<file path="config.mk">
export PLATFORM = ihp-sg13g2
export DESIGN_NAME = mem_bus_arbiter
export DESIGN_NICKNAME = d
export VERILOG_FILES = /design/src/rtl/mem_bus_arbiter.sv
export SDC_FILE = /design/constraint.sdc
export NUM_CORES = 1
export LEC_CHECK = 0
export ABC_CLOCK_PERIOD_IN_PS = 2800
export BUFFER_PORTS_ARGS = -buffer_cell sg13g2_buf_2
export CORE_ASPECT_RATIO = 0.8
export CORE_MARGIN = 24
export CORE_UTILIZATION = 40
export CTS_CLUSTER_SIZE = 8
export DETAILED_ROUTE_END_ITERATION = 10
export HOLD_SLACK_MARGIN = 0.06
export PLACE_DENSITY = 0.71
export SKIP_LAST_GASP = 1
export SLEW_MARGIN = 20
export SYNTH_ARGS = -nofsm -noshare
export SYNTH_HDL_FRONTEND = slang
export SYNTH_SLANG_ARGS = --single-unit
</file>
<file path="constraint.sdc">
create_clock -name clk -period 2.8 [get_ports clk]
set_input_delay 0.28 -clock clk [delete_from_list [all_inputs] [get_ports clk]]
set_output_delay 0.28 -clock clk [all_outputs]
set_load 0.02 [all_outputs]
</file>
<file path="src/rtl/mem_bus_arbiter.sv">
// Two-port round-robin memory bus arbiter (port 0 = CPU, port 1 = DMA/debug).
// A single access is in flight at a time: IDLE -> ACCESS -> DONE, with a turnaround idle cycle after every completion.
module mem_bus_arbiter #(
    parameter int ADDR_W  = 32,
    parameter int DATA_W  = 32,
    parameter int TIMEOUT = 255
) (
    input  logic              clk,
    input  logic              rst,
    input  logic              req_0,
    input  logic              req_1,
    input  logic              we_0,
    input  logic              we_1,
    input  logic [1:0]        size_0,
    input  logic [1:0]        size_1,
    input  logic [ADDR_W-1:0] addr_0,
    input  logic [ADDR_W-1:0] addr_1,
    input  logic [DATA_W-1:0] wdata_0,
    input  logic [DATA_W-1:0] wdata_1,
    output logic              ack_0,
    output logic              ack_1,
    output logic              err_0,
    output logic              err_1,
    output logic [DATA_W-1:0] rdata_0,
    output logic [DATA_W-1:0] rdata_1,
    output logic              mem_en,
    output logic              mem_we,
    output logic [1:0]        mem_size,
    output logic [ADDR_W-1:0] mem_addr,
    output logic [DATA_W-1:0] mem_wdata,
    input  logic [DATA_W-1:0] mem_rdata,
    input  logic              mem_ready,
    output logic              cpu_enable
);

    typedef enum logic [1:0] {S_IDLE, S_ACCESS, S_DONE} state_t;

    localparam logic [7:0] LP_WAIT_LAST = 8'(TIMEOUT - 1);

    state_t              r_state;
    logic                r_last;
    logic                r_gnt;
    logic                r_turn;
    logic [7:0]          r_wait;
    logic [1:0]          r_ack;
    logic [1:0]          r_err;
    logic                r_mem_en;
    logic                r_mem_we;
    logic [1:0]          r_mem_size;
    logic [ADDR_W-1:0]   r_mem_addr;
    logic [DATA_W-1:0]   r_mem_wdata;
    logic [DATA_W-1:0]   r_rdata_0;
    logic [DATA_W-1:0]   r_rdata_1;

    logic                w_any;
    logic                w_win;
    logic                w_we;
    logic [1:0]          w_size;
    logic [ADDR_W-1:0]   w_addr;
    logic [DATA_W-1:0]   w_wdata;

    // On a tie the port that was not granted last wins; a lone requester always wins.
    assign w_any   = req_0 | req_1;
    assign w_win   = (req_0 & req_1) ? ~r_last : req_1;
    assign w_we    = w_win ? we_1    : we_0;
    assign w_size  = w_win ? size_1  : size_0;
    assign w_addr  = w_win ? addr_1  : addr_0;
    assign w_wdata = w_win ? wdata_1 : wdata_0;

    always_ff @(posedge clk or posedge rst) begin
        if (rst) begin
            r_state     <= S_IDLE;
            r_last      <= 1'b1;
            r_gnt       <= 1'b0;
            r_turn      <= 1'b0;
            r_wait      <= 8'd0;
            r_ack       <= 2'b00;
            r_err       <= 2'b00;
            r_mem_en    <= 1'b0;
            r_mem_we    <= 1'b0;
            r_mem_size  <= 2'b00;
            r_mem_addr  <= '0;
            r_mem_wdata <= '0;
            r_rdata_0   <= '0;
            r_rdata_1   <= '0;
        end else begin
            r_ack <= 2'b00;
            r_err <= 2'b00;
            case (r_state)
                S_IDLE: begin
                    if (r_turn) begin
                        r_turn <= 1'b0;
                    end else if (w_any) begin
                        r_last <= w_win;
                        r_gnt  <= w_win;
                        if (w_size == 2'b11) begin
                            r_err[w_win] <= 1'b1;
                            r_turn       <= 1'b1;
                        end else begin
                            r_mem_en    <= 1'b1;
                            r_mem_we    <= w_we;
                            r_mem_size  <= w_size;
                            r_mem_addr  <= w_addr;
                            r_mem_wdata <= w_wdata;
                            r_wait      <= 8'd0;
                            r_state     <= S_ACCESS;
                        end
                    end
                end
                S_ACCESS: begin
                    if (mem_ready) begin
                        if (!r_mem_we) begin
                            if (r_gnt) r_rdata_1 <= mem_rdata;
                            else       r_rdata_0 <= mem_rdata;
                        end
                        r_ack[r_gnt] <= 1'b1;
                        r_mem_en     <= 1'b0;
                        r_state      <= S_DONE;
                    end else begin
                        r_wait <= r_wait + 8'd1;
                        // Timeout exits straight to IDLE; the turnaround flag still blocks an immediate regrant.
                        if (r_wait == LP_WAIT_LAST) begin
                            r_err[r_gnt] <= 1'b1;
                            r_mem_en     <= 1'b0;
                            r_turn       <= 1'b1;
                            r_state      <= S_IDLE;
                        end
                    end
                end
                S_DONE: begin
                    r_turn  <= 1'b1;
                    r_state <= S_IDLE;
                end
                default: r_state <= S_IDLE;
            endcase
        end
    end

    assign ack_0      = r_ack[0];
    assign ack_1      = r_ack[1];
    assign err_0      = r_err[0];
    assign err_1      = r_err[1];
    assign rdata_0    = r_rdata_0;
    assign rdata_1    = r_rdata_1;
    assign mem_en     = r_mem_en;
    assign mem_we     = r_mem_we;
    assign mem_size   = r_mem_size;
    assign mem_addr   = r_mem_addr;
    assign mem_wdata  = r_mem_wdata;
    assign cpu_enable = ~(req_0 & ~r_ack[0]);

endmodule
</file>
After elaboration in Yosys (flattened, before gate mapping)
Index checks and enable logic that the tools add are counted.
{"block": "word_totals", "regBits": 149, "latchBits": 0, "ram_bits": 0, "mem_bits_ro": 0, "in_bits": 171, "output_inout_bits": 137, "word_cells": 92, "memories": 0}
{"block": "classes", "add_sub_neg": 1, "n_mul": 0, "div": 0, "magnitude_cmp": 4, "n_eq_ne": 10, "n_shift": 0, "n_mux": 40, "bitwise": 10, "n_reduce_logical": 13}
{"operator": "32-bit two-way mux", "count": 2}
{"operator": "8-bit two-way mux", "count": 4}
{"operator": "2-bit two-way mux", "count": 13}
{"operator": "8-bit case mux with 2 select lines", "count": 1}
{"operator": "4-bit AND reduction", "count": 4}
{"operator": "1-bit two-way mux", "count": 14}
{"operator": "2-bit inequality test, second input constant", "count": 5}
{"operator": "5-bit AND reduction", "count": 2}
{"operator": "8-bit by 1-bit adder with 8-bit output, second input constant", "count": 1}
{"operator": "8-bit == test, second input constant", "count": 1}
{"operator": "2-bit case mux with 2 select lines", "count": 2}
{"operator": "1-bit NOT", "count": 7}
{"operator": "3-bit AND reduction", "count": 2}
{"operator": "2-bit == test, second input constant", "count": 2}
{"operator": "1-bit by 2-bit < comparator with 1-bit output, second input constant", "count": 2}
{"operator": "3-bit inequality test, second input constant", "count": 1}
{"operator": "1-bit case mux with 3 select lines", "count": 1}
{"operator": "3-bit nonzero test", "count": 1}
{"operator": "1-bit bitwise AND", "count": 2}
{"operator": "1-bit demux with 1-bit select", "count": 2}
{"operator": "2-bit by 1-bit == test with 1-bit output, second input constant", "count": 1}
{"operator": "1-bit greater-or-equal comparator, second input constant", "count": 2}
{"operator": "1-bit logical AND", "count": 2}
{"operator": "2-bit zero test", "count": 1}
{"operator": "3 further kinds", "count": 3}

Longest topological paths before layout
Gate-level depths: netlist of run 1.
{"block": "logic_depth", "depth_word": 10, "depth_mapped": 9, "depth_no_buf": 6}

Worst setup path before layout of run 1
OpenSTA, ideal clock, no wires.
{"block": "synth_path", "path_type": "input to register", "start": "in req_0", "end": "reg r_mem_wdata[10], in the netlist mem_wdata[10]", "setup_ns": 0.122, "arrival_time_ns": 1.087, "required_time_ns": 2.678, "slack_ns": 1.591, "stages": 9, "path_buffers": 4, "path_cell_list": "nand2b_2 > nand2_2 > buf_8 > mux2_1 > nor2b_2 > buf_8 > buf_16 > buf_16 > mux2_1"}
{"block": "synth_between", "elab_chain_len": 6, "word_cells_on_any_way": 8, "classes_between": "eq/ne (1); mux (3); bitwise (3); reduce/logical (1)"}
{"element": "start: declaration", "line": "10", "text": "input logic req_0,"}
{"element": "1-bit bitwise AND", "line": "64", "text": "assign w_win = (req_0 & req_1) ? ~r_last : req_1;"}
{"element": "1-bit two-way mux", "line": "64"}
{"element": "2-bit two-way mux", "line": "66", "text": "assign w_size = w_win ? size_1 : size_0;"}
{"element": "2-bit == test", "line": "96", "text": "if (w_size == 2'b11) begin"}
{"element": "1-bit NOT (no line)"}
{"element": "4-bit AND reduction (no line)"}
{"element": "end signal: assignment", "line": "104", "text": "r_mem_wdata <= w_wdata;"}
{"element": "end: declaration", "line": "51", "text": "logic [DATA_W-1:0] r_mem_wdata;"}
Several ways; a longest one is shown, not always the timed one.
A chain may end at the register's enable or synchronous reset.

Final worst setup path of run 1
{"block": "layout_path", "start": "reg r_state[0]", "end": "reg r_rdata_1[10], in the netlist rdata_1[10]"}
{"block": "layout_between", "elab_chain_len": 2}
{"element": "start: declaration", "line": "40", "text": "state_t r_state;"}
{"element": "start signal: assignment", "line": "72", "text": "r_state <= S_IDLE;"}
{"element": "start signal: assignment", "line": "106", "text": "r_state <= S_ACCESS;"}
{"element": "start signal: assignment", "line": "118", "text": "r_state <= S_DONE;"}
{"element": "2-bit by 1-bit == test with 1-bit output", "line": "89", "text": "case (r_state)"}
{"element": "4-bit AND reduction (no line)"}
{"element": "end signal: assignment", "line": "113", "text": "if (r_gnt) r_rdata_1 <= mem_rdata;"}
{"element": "end: declaration", "line": "53", "text": "logic [DATA_W-1:0] r_rdata_1;"}
Every way passes these cells.

==> results of run 1 <==
-- stage by stage --
stage,cells,cell area [um2],util (%),power (mW)
finish,863,16600,55.9,9.82
global route,863,16600,55.9,10.2
CTS,862,16600,55.8,9.91
detailed placement,801,15000,50.5,7.44
global placement,801,15000,50.5,7.38
floorplan,469,12400,-,6.39
-- what timing repair did --
item | 4_1_cts | 5_1_grt
hold buffers | 1 | 1
setup endpoints to repair | 0 | 0
setup buffers | 0 | 0
hold endpoints to repair | 1 | 1
-- per-layer routing --
layer	vias to the layer above	part of all wire, %	wire length, um	GRT usage, %
Metal1	2576	-	-	-
Metal4	0	0.65	202	0
Metal3	45	48	14900	13.6
Metal2	2293	51	15900	18.5
Metal5	-	0	0	0
-- worst reg2reg max path, delay by kind of cell (launching register included) --
family / cells / stage delay (ns)
buf+inv: 3 / 0.53
flops: 1 / 0.24
mux: 1 / 0.20
simple gates: 4 / 0.59
-- cell type report --
cell class	instances	area, um2
clock buffers	49	1500
clock inverters	11	59.9
fillers	1522	13100
inverters	6	36.3
multi-input cells	282	4440
flip-flops and latches	149	7300
repair buffers	366	3240
-- path summary, 6_finish.rpt --
| check | to | slack (ns) | cells past startpoint | start |
|---|---|---|---|---|
| hold reg to reg | mem_size[0] | 0.30 | 2 | mem_size[0] |
| setup / recovery | rdata_1[10] | 1.12 | 8 | r_state[0] |
| max in group asynchronous | r_wait[1] | 1.84 | 6 | rst |
| setup reg to reg | rdata_1[10] | 1.12 | 8 | r_state[0] |
| hold / removal | rdata_0[16] | 0.11 | 2 | mem_rdata[16] |
| min in group asynchronous | rdata_0[8] | 0.18 | 2 | rst |
-- power breakdown --
group          switching (mW)  internal, mW
Clock                   0.730          1.70
Combinational            1.38          1.37
Sequential              0.369          4.27
Total                    2.47          7.35
-- cells by family (layout without fill, tap and decap cells) --
family,count (synthesis),in the layout
DFF,149,149
AOI/OAI and AO/OA,21,21
buffers and inverters,38,432
and+or+nand+nor,62,62
muxes,199,199
-- state kept, by name (all words and copies together), names as in the netlist --
name,flops
mem_addr,32
mem_wdata,32
rdata_0,32
rdata_1,32
r_wait,8
mem_size,2
r_ack,2
r_err,2
r_state,2
mem_en,1
mem_we,1
r_gnt,1
r_last,1
r_turn,1
-- synth_stat cells, drive strengths merged, types with 4 or more instances --
cell type / instances
mux2: 199
dfrbpq: 149
buf: 32
nand2: 11
nand2b: 10
a21o: 8
nand3: 8
nor2: 7
nor2b: 7
inv: 6
o21ai: 6
nor3: 5
a21oi: 4
-- layout by cell type, fill, tap and decap left out, drive strengths merged, types with 5 or more instances in the layout --
cell type,count
buf,413
mux2,199
dfrbpq,149
inv,17
nand2,11
nand2b,10
nand3,8
a21o,8
nor2,7
nor2b,7
o21ai,6
nor3,5
==> results.sh, run 1 <==
export IMPL_status="finished with violations"
export IMPL_violations="max-fanout violations"
export IMPL_drive_above_1_share_pct=42.6
export IMPL_n_antenna_cell=0
export IMPL_skew_ns=0.0116
export IMPL_cp_start_kind="register"
export IMPL_detail_route_wl_per_cell_um=35.8
export IMPL_synth_distinct_cells=30
export IMPL_numPortBuffers=307
export IMPL_clockRootBuffer="buf_8"
export IMPL_crit_type="register to register"
export IMPL_slew_headroom_pct=85.0
export IMPL_vias_per_cell=5.69
export IMPL_crit_path_top_delay_cell="buf_1"
export IMPL_synthSimpleGateAreaFrac_pct=4.87
export IMPL_syn_to_final_growth_pct=34.0
export IMPL_die_x_um=245
export IMPL_ant_nets=0
export IMPL_synth_compound_area_share_pct=1.85
export IMPL_synth_seq_area_share_pct=59.0
export IMPL_cts_clk_slew_worst_paths_ns=0.03
export IMPL_core_area_um2=29700
export IMPL_grt_util_all_layers_pct=7.93
export IMPL_syn_nets=640
export IMPL_cts_htree_levels=5
export IMPL_syn_area_um2=12400
export IMPL_avgSynthCellArea_um2=26.4
export IMPL_grt_pass1_wl_um=44400
export IMPL_drtPass1Iterations=6
export IMPL_path_max_fanout=8
export IMPL_fin_crit_ns=1.68
export IMPL_rows=40
export IMPL_initial_utilization_pct=41.7
export IMPL_yosysWarnings=1
export IMPL_drv_cap=0
export IMPL_place_ws_ns=1.02
export IMPL_finalHoldViolCount=0
export IMPL_synth_top_area_share_pct=59.0
export IMPL_synthMuxAreaShare_pct=29.2
export IMPL_cts_buffer_depth=3
export IMPL_post_dp_hpwl_um=25700
export IMPL_die_h_um=205
export IMPL_die_area_um2=50200
export IMPL_crit_buf_inv=3
export IMPL_cts_tree="done"
export IMPL_taps=0
export IMPL_crit_family="simple AND/OR/NAND/NOR gates"
export IMPL_synth_area_leaders="dfrbpq_1, mux2_1, buf_8, buf_16, a21o_1"
export IMPL_finalCritPeriodShare_pct=60.1
export IMPL_numClockSinks=149
export IMPL_first_iter_violations=205
export IMPL_slew_viol_final=0
export IMPL_holdWs_ns=0.109
export IMPL_grt_max_degree=17
export IMPL_yosys_area_top_type="dfrbpq_1"
export IMPL_cp_arrival_ns=1.94
export IMPL_finalSetupViolCount=0
export IMPL_grt_pass1_vias=5621
export IMPL_p_leak_nw=964
export IMPL_worst_slew_pin_slew_ns=0.375
export IMPL_end_kind="register"
export IMPL_clock_latency_ns=0.37
export IMPL_pwr_density_cell_nw_per_um2=592
export IMPL_syn_inst=469
export IMPL_gp_congestion=0.628
export IMPL_yosys_register_bits=149
export IMPL_required_ns=3.05
export IMPL_rsz0062_at_grt="false"
export IMPL_drv_fanout=1
export IMPL_fin_ws_ns=1.12
export IMPL_overflow=0
export IMPL_cts_made_buffers=49
export IMPL_vdd_ir_drop_max_v=0.00525
export IMPL_path_cells="nor2b_2 -> nand2_2 -> inv_2 -> and2_1 -> nor2b_2 -> buf_1 -> buf_1 -> mux2_1"
export IMPL_synth_main_ff_cell="dfrbpq_1"
export IMPL_final_nets=1025
export IMPL_drt_total_wl_um=30900
export IMPL_io_pins=308
export IMPL_synth_comb_area_leader="multiplexers"
export IMPL_cts_resized=0
export IMPL_drc=0
export IMPL_synth_xor_area_share_pct=0
export IMPL_max_freq_mhz=594
export IMPL_finalSetupTns_ns=0
export IMPL_hold_path_class="input pin to register"
export IMPL_vias=4914
export IMPL_slowest_delay_ns=0.26
export IMPL_antenna_found_initial=0
Power figures use the tool's default switching activity.
==> run 2, diff against run 1 <==
--- a/config.mk
+++ b/config.mk
@@ -5,7 +5,7 @@
 export SDC_FILE = /design/constraint.sdc
 export NUM_CORES = 1
 export LEC_CHECK = 0
-export ABC_CLOCK_PERIOD_IN_PS = 2800
+export ABC_CLOCK_PERIOD_IN_PS = 1600
 export BUFFER_PORTS_ARGS = -buffer_cell sg13g2_buf_2
 export CORE_ASPECT_RATIO = 0.8
 export CORE_MARGIN = 24
@@ -13,7 +13,7 @@
 export CTS_CLUSTER_SIZE = 8
 export DETAILED_ROUTE_END_ITERATION = 10
 export HOLD_SLACK_MARGIN = 0.06
-export PLACE_DENSITY = 0.71
+export PLACE_DENSITY = 0.68
 export SKIP_LAST_GASP = 1
 export SLEW_MARGIN = 20
 export SYNTH_ARGS = -nofsm -noshare
==> constraint.sdc (replaced) <==
create_clock -name clk -period 1.6 [get_ports clk]
set_input_delay 0.16 -clock clk [delete_from_list [all_inputs] [get_ports clk]]
set_output_delay 0.16 -clock clk [all_outputs]
set_load 0.02 [all_outputs]
==> results.sh, run 2 (same netlist as run 1, synthesis figures left out) <==
export IMPL_status="finished with violations"
export IMPL_violations="max-fanout violations"
export IMPL_slew_headroom_pct=86.7
export IMPL_skew_ns=0.00839
export IMPL_worst_slew_pin_slew_ns=0.333
export IMPL_antenna_found_initial=0
export IMPL_cp_start_kind="register"
export IMPL_taps=0
export IMPL_numPlacedInstances=809
export IMPL_hold_path_class="input pin to register"
export IMPL_crit_buf_inv=3
export IMPL_finalSetupViolCount=0
export IMPL_final_common_cell="buf_2"
export IMPL_numClockSinks=149
export IMPL_required_ns=1.85
export IMPL_fin_crit_ns=1.55
export IMPL_detail_route_wl_per_cell_um=34.6
export IMPL_crit_start="r_last"
export IMPL_slowest_delay_ns=0.39
export IMPL_path_cells="nand2b_2 -> nand2_2 -> buf_1 -> buf_2 -> mux2_1 -> dlygate4sd3_1 -> mux2_1"
export IMPL_clock_latency_ns=0.37
export IMPL_grt_max_degree=17
export IMPL_cts_htree_levels=5
export IMPL_crit_family="buffers and inverters"
export IMPL_drv_cap=0
export IMPL_path_max_fanout=8
export IMPL_cts_clk_slew_worst_paths_ns=0.03
export IMPL_die_h_um=205
export IMPL_finalCritPeriodShare_pct=96.9
export IMPL_syn_to_final_growth_pct=48.7
export IMPL_finalHoldViolCount=0
export IMPL_hold_start="wdata_0[21]"
export IMPL_io_pins=308
export IMPL_core_area_um2=29700
export IMPL_n_fill_cell=1337
export IMPL_numPortBuffers=307
export IMPL_rsz0062_at_grt="true"
export IMPL_final_nets=1136
export IMPL_mostFrequentLayoutCells="buf_2, mux2_1, dfrbpq_1, dlygate4sd3_1, buf_1"
export IMPL_finalNonFillerCells=974
export IMPL_pwr_density_cell_nw_per_um2=952
export IMPL_reg2reg_slack_ns=0.05
export IMPL_finalSetupTns_ns=0
export IMPL_ant_nets=0
export IMPL_post_dp_hpwl_um=25700
export IMPL_end_kind="register"
export IMPL_grt_pass1_wl_um=47700
export IMPL_p_leak_nw=902
export IMPL_grt_util_all_layers_pct=8.60
export IMPL_die_area_um2=50200
export IMPL_vias=5434
export IMPL_first_iter_violations=238
export IMPL_cts_buffer_depth=3
export IMPL_drtPass1Iterations=4
export IMPL_vdd_ir_drop_max_v=0.0135
export IMPL_cts_made_buffers=49
export IMPL_cts_tree="done"
export IMPL_overflow=0
export IMPL_rows=40
export IMPL_drive_above_1_share_pct=39.3
export IMPL_initial_utilization_pct=41.7
export IMPL_drt_total_wl_um=33700
export IMPL_grt_pass1_vias=6020
export IMPL_gp_congestion=0.600
export IMPL_slew_viol_final=0
export IMPL_cp_arrival_ns=1.80
export IMPL_clockRootBuffer="buf_8"
export IMPL_max_freq_mhz=645
export IMPL_drv_fanout=1
export IMPL_crit_type="register to register"
export IMPL_drc=0
export IMPL_vias_per_cell=5.58
export IMPL_r2r_start="r_last"
export IMPL_n_antenna_cell=0
export IMPL_crit_path_frequent_cell="mux2_1"
export IMPL_die_x_um=245
export IMPL_crit_path_top_delay_cell="dlygate4sd3_1"
[run 2: changes by cell type in the layout (fill, tap and decap cells not counted), sizes merged]
cell	before	now
buf	413	421
dlygate4sd3	2	105
[run 2: cell type report]
class | count | area, um2 | share of cell area [%]
Multi-Input combinational cell | 282 | 4440 | 24.1
Inverter | 6 | 39.9 | 0.217
Sequential cell | 149 | 7300 | 39.7
Clock inverter | 11 | 59.9 | 0.325
Clock buffer | 49 | 1500 | 8.17
Timing Repair Buffer | 477 | 5060 | 27.5
[run 2: layer usage]
| layer | wire length (um) | global-route usage [%] |
|---|---|---|
| Metal5 | 0 | 0 |
| Metal4 | 362 | 0.104 |
| Metal3 | 15600 | 14.3 |
| Metal2 | 17800 | 20.5 |
[run 2: metrics by stage]
stage / hold WS, ns / instance area (um2) / setup slack [ns] / util (%) / power [mW]
CTS: 0.0600 / 18100 / 0.0188 / 61.1 / 17.6
global placement: 0.282 / 15100 / 0.206 / 50.9 / 13.0
floorplan: 0.289 / 12400 / 0.445 / - / 11.2
detailed placement: 0.286 / 15100 / 0.150 / 50.9 / 13.1
finish: 0.0794 / 18400 / 0.0501 / 62.0 / 17.5
global route: 0.0606 / 18400 / -0.0293 / 62.0 / 18.2
[run 2: power breakdown]
part / switching [mW] / total (mW) / internal [mW]
sequential: 0.642 / 8.12 / 7.48
clock: 1.29 / 4.27 / 2.98
combinational: 2.48 / 5.12 / 2.64
total: 4.41 / 17.5 / 13.1
[run 2: path summary, 6_finish.rpt]
| kind | endpoint | cells after the start |
|---|---|---|
| max | mem_addr[11] | 7 |
| min | mem_wdata[21] | 3 |
| max reg2reg | mem_addr[11] | 7 |
| min reg2reg | mem_size[0] | 2 |
| max in group asynchronous | rdata_1[4] | 6 |
| min in group asynchronous | rdata_1[21] | 3 |
[run 2: worst min-delay path, delay by kind of cell]
family,cells,cell delay [ns]
buf+inv,1,0.05
mux,2,0.17
[run 2: what timing repair did]
| item | in CTS | in global routing |
|---|---|---|
| hold buffers | 89 | 16 |
| hold endpoints to repair | 100 | 11 |
| resized for setup | 0 | 3 |
| endpoints found under the setup margin | 0 | 12 |
| setup buffers | 0 | 0 |
==> run 3, diff against run 2 <==
--- a/config.mk
+++ b/config.mk
@@ -5,7 +5,7 @@
 export SDC_FILE = /design/constraint.sdc
 export NUM_CORES = 1
 export LEC_CHECK = 0
-export ABC_CLOCK_PERIOD_IN_PS = 1600
+export ABC_CLOCK_PERIOD_IN_PS = 1400
 export BUFFER_PORTS_ARGS = -buffer_cell sg13g2_buf_2
 export CORE_ASPECT_RATIO = 0.8
 export CORE_MARGIN = 24
@@ -13,7 +13,7 @@
 export CTS_CLUSTER_SIZE = 8
 export DETAILED_ROUTE_END_ITERATION = 10
 export HOLD_SLACK_MARGIN = 0.06
-export PLACE_DENSITY = 0.68
+export PLACE_DENSITY = 0.71
 export SKIP_LAST_GASP = 1
 export SLEW_MARGIN = 20
 export SYNTH_ARGS = -nofsm -noshare
==> constraint.sdc (replaced) <==
create_clock -name clk -period 1.4 [get_ports clk]
set_input_delay 0.14 -clock clk [delete_from_list [all_inputs] [get_ports clk]]
set_output_delay 0.14 -clock clk [all_outputs]
set_load 0.02 [all_outputs]
==> results.sh, run 3 (same netlist as run 1, synthesis figures left out) <==
export IMPL_gp_congestion=0.629
export IMPL_cp_arrival_ns=1.56
export IMPL_die_x_um=245
export IMPL_grt_max_degree=17
export IMPL_vias_per_cell=5.80
export IMPL_clock_latency_ns=0.37
export IMPL_drtPass1Iterations=6
export IMPL_n_fill_cell=1271
export IMPL_crit_type="register to register"
export IMPL_final_common_cell="buf_2"
export IMPL_taps=0
export IMPL_core_area_um2=29700
export IMPL_max_freq_mhz=756
export IMPL_p_leak_nw=886
export IMPL_path_cells="nand2b_2 -> nand2_2 -> buf_1 -> mux2_1 -> dlygate4sd3_1 -> mux2_1"
export IMPL_finalSetupTns_ns=0
export IMPL_end_kind="register"
export IMPL_crit_buf_inv=2
export IMPL_antenna_found_initial=0
export IMPL_pwr_share_comb_pct=29.7
export IMPL_hold_path_class="input pin to register"
export IMPL_io_pins=308
export IMPL_worst_slew_pin_slew_ns=0.310
export IMPL_cts_setup_buffers=0
export IMPL_grt_pass1_vias=6206
export IMPL_final_nets=1171
export IMPL_cp_start_kind="register"
export IMPL_first_iter_violations=342
export IMPL_cts_tree="done"
export IMPL_status="finished with violations"
export IMPL_skew_ns=0.0140
export IMPL_slew_viol_final=0
export IMPL_hold_path_depth=3
export IMPL_ant_nets=0
export IMPL_power_switching_mw=5.27
export IMPL_clockRootBuffer="buf_8"
export IMPL_die_area_um2=50200
export IMPL_globalRoutemetal2Util_pct=22.9
export IMPL_drv_fanout=1
export IMPL_cp_depth=6
export IMPL_crit_path_top_delay_cell="dlygate4sd3_1"
export IMPL_cts_htree_levels=5
export IMPL_n_antenna_cell=0
export IMPL_cts_buffer_depth=3
export IMPL_post_dp_hpwl_um=26400
export IMPL_syn_to_final_growth_pct=52.9
export IMPL_p_sw_share_pct=26.0
export IMPL_reg2reg_slack_ns=0.08
export IMPL_cts_made_buffers=49
export IMPL_die_h_um=205
export IMPL_p_seq_share_pct=46.1
export IMPL_slowest_delay_ns=0.39
export IMPL_use_metal4_pct=0.181
export IMPL_rows=40
export IMPL_required_ns=1.64
export IMPL_clkPwrFrac_pct=24.2
export IMPL_intPower_mw=15.0
export IMPL_overflow=0
export IMPL_finalCritPeriodShare_pct=94.5
export IMPL_vdd_ir_drop_max_v=0.0145
export IMPL_drive_above_1_share_pct=38.3
export IMPL_numPlacedInstances=817
export IMPL_grt_busiest_layer="Metal2"
export IMPL_gr_usage_metal3_pct=14.6
export IMPL_finalNonFillerCells=1009
export IMPL_violations="max-fanout violations"
export IMPL_crit_family="buffers and inverters"
export IMPL_post_route_util_pct=63.8
export IMPL_cts_clk_slew_worst_paths_ns=0.03
export IMPL_slew_headroom_pct=87.6
export IMPL_numPortBuffers=307
export IMPL_grt_pass1_wl_um=50900
export IMPL_grt_util_all_layers_pct=9.22
export IMPL_finalHoldViolCount=0
export IMPL_pwr_density_cell_nw_per_um2=1070
export IMPL_mostFrequentLayoutCells="buf_2, mux2_1, dfrbpq_1, dlygate4sd3_1, buf_1"
export IMPL_drc=0
export IMPL_ff2ff_path_depth=6
export IMPL_finalSetupViolCount=0
export IMPL_rsz0062_at_grt="false"
export IMPL_vias=5852
export IMPL_fin_crit_ns=1.32
export IMPL_drt_total_wl_um=37300
export IMPL_numClockSinks=149
export IMPL_initial_utilization_pct=41.7
export IMPL_detail_route_wl_per_cell_um=37.0
export IMPL_crit_path_frequent_cell="mux2_1"
export IMPL_drv_cap=0
export IMPL_path_max_fanout=5
-- run 3: cell count changes in the layout (fill, tap and decap cells not counted), sizes merged --
cell	previous run	this run
dlygate4sd3	105	132
buf	421	429
-- run 3: routing by layer --
layer / share of wire [%] / vias up / routed length (um)
Metal3: 44 / 133 / 16500
Metal4: 1.7 / 4 / 637
Metal1: - / 2866 / -
Metal5: 0.040 / - / 15
Metal2: 54 / 2849 / 20100
-- run 3: worst register-to-register path, stage by stage (launching register included) --
cell	delay [ns]
dfrbpq_1	0.17
nand2b_2	0.12
nand2_2	0.08
buf_1	0.14
mux2_1	0.19
dlygate4sd3_1	0.39
mux2_1	0.11
-- run 3: path summary, 6_finish.rpt --
check	start	to
max	r_last	mem_addr[18]
min	wdata_1[24]	mem_wdata[24]
max reg2reg	r_last	mem_addr[18]
min reg2reg	mem_size[0]	mem_size[0]
max in group asynchronous	rst	mem_wdata[30]
min in group asynchronous	rst	mem_addr[0]
-- run 3: per-stage QoR --
stage	area, um2	hold WS, ns	total power, mW	setup slack [ns]
CTS	18800	0.0602	20.2	0.0282
detailed placement	15200	0.284	15.1	0.0219
finish	18900	0.0737	20.3	0.0765
floorplan	12400	0.269	12.8	0.245
global route	18900	0.0601	21.0	0.0195
global placement	15200	0.273	14.9	0.110
-- run 3: cell type report --
| type | count | area, um2 | share of cell area, % |
|---|---|---|---|
| Timing Repair Buffer | 512 | 5580 | 29.5 |
| Clock buffer | 49 | 1500 | 7.95 |
| Sequential cell | 149 | 7300 | 38.6 |
| Clock inverter | 11 | 59.9 | 0.316 |
| Multi-Input combinational cell | 282 | 4440 | 23.5 |
| Inverter | 6 | 39.9 | 0.211 |
-- run 3: repair_timing --
item	4_1_cts	5_1_grt
hold buffers	126	6
gates resized for setup	0	3
setup endpoints to repair	0	12
endpoints found under the hold margin	115	5
-- run 3: power groups by stage --
stage	sequential (mW)	clock, mW	combinational, mW
global route	9.48	5.14	6.36
CTS	9.33	4.93	5.96
global placement	9.27	0	5.63
detailed placement	9.33	0	5.72
floorplan	10.2	0	2.59
finish	9.35	4.91	6.02
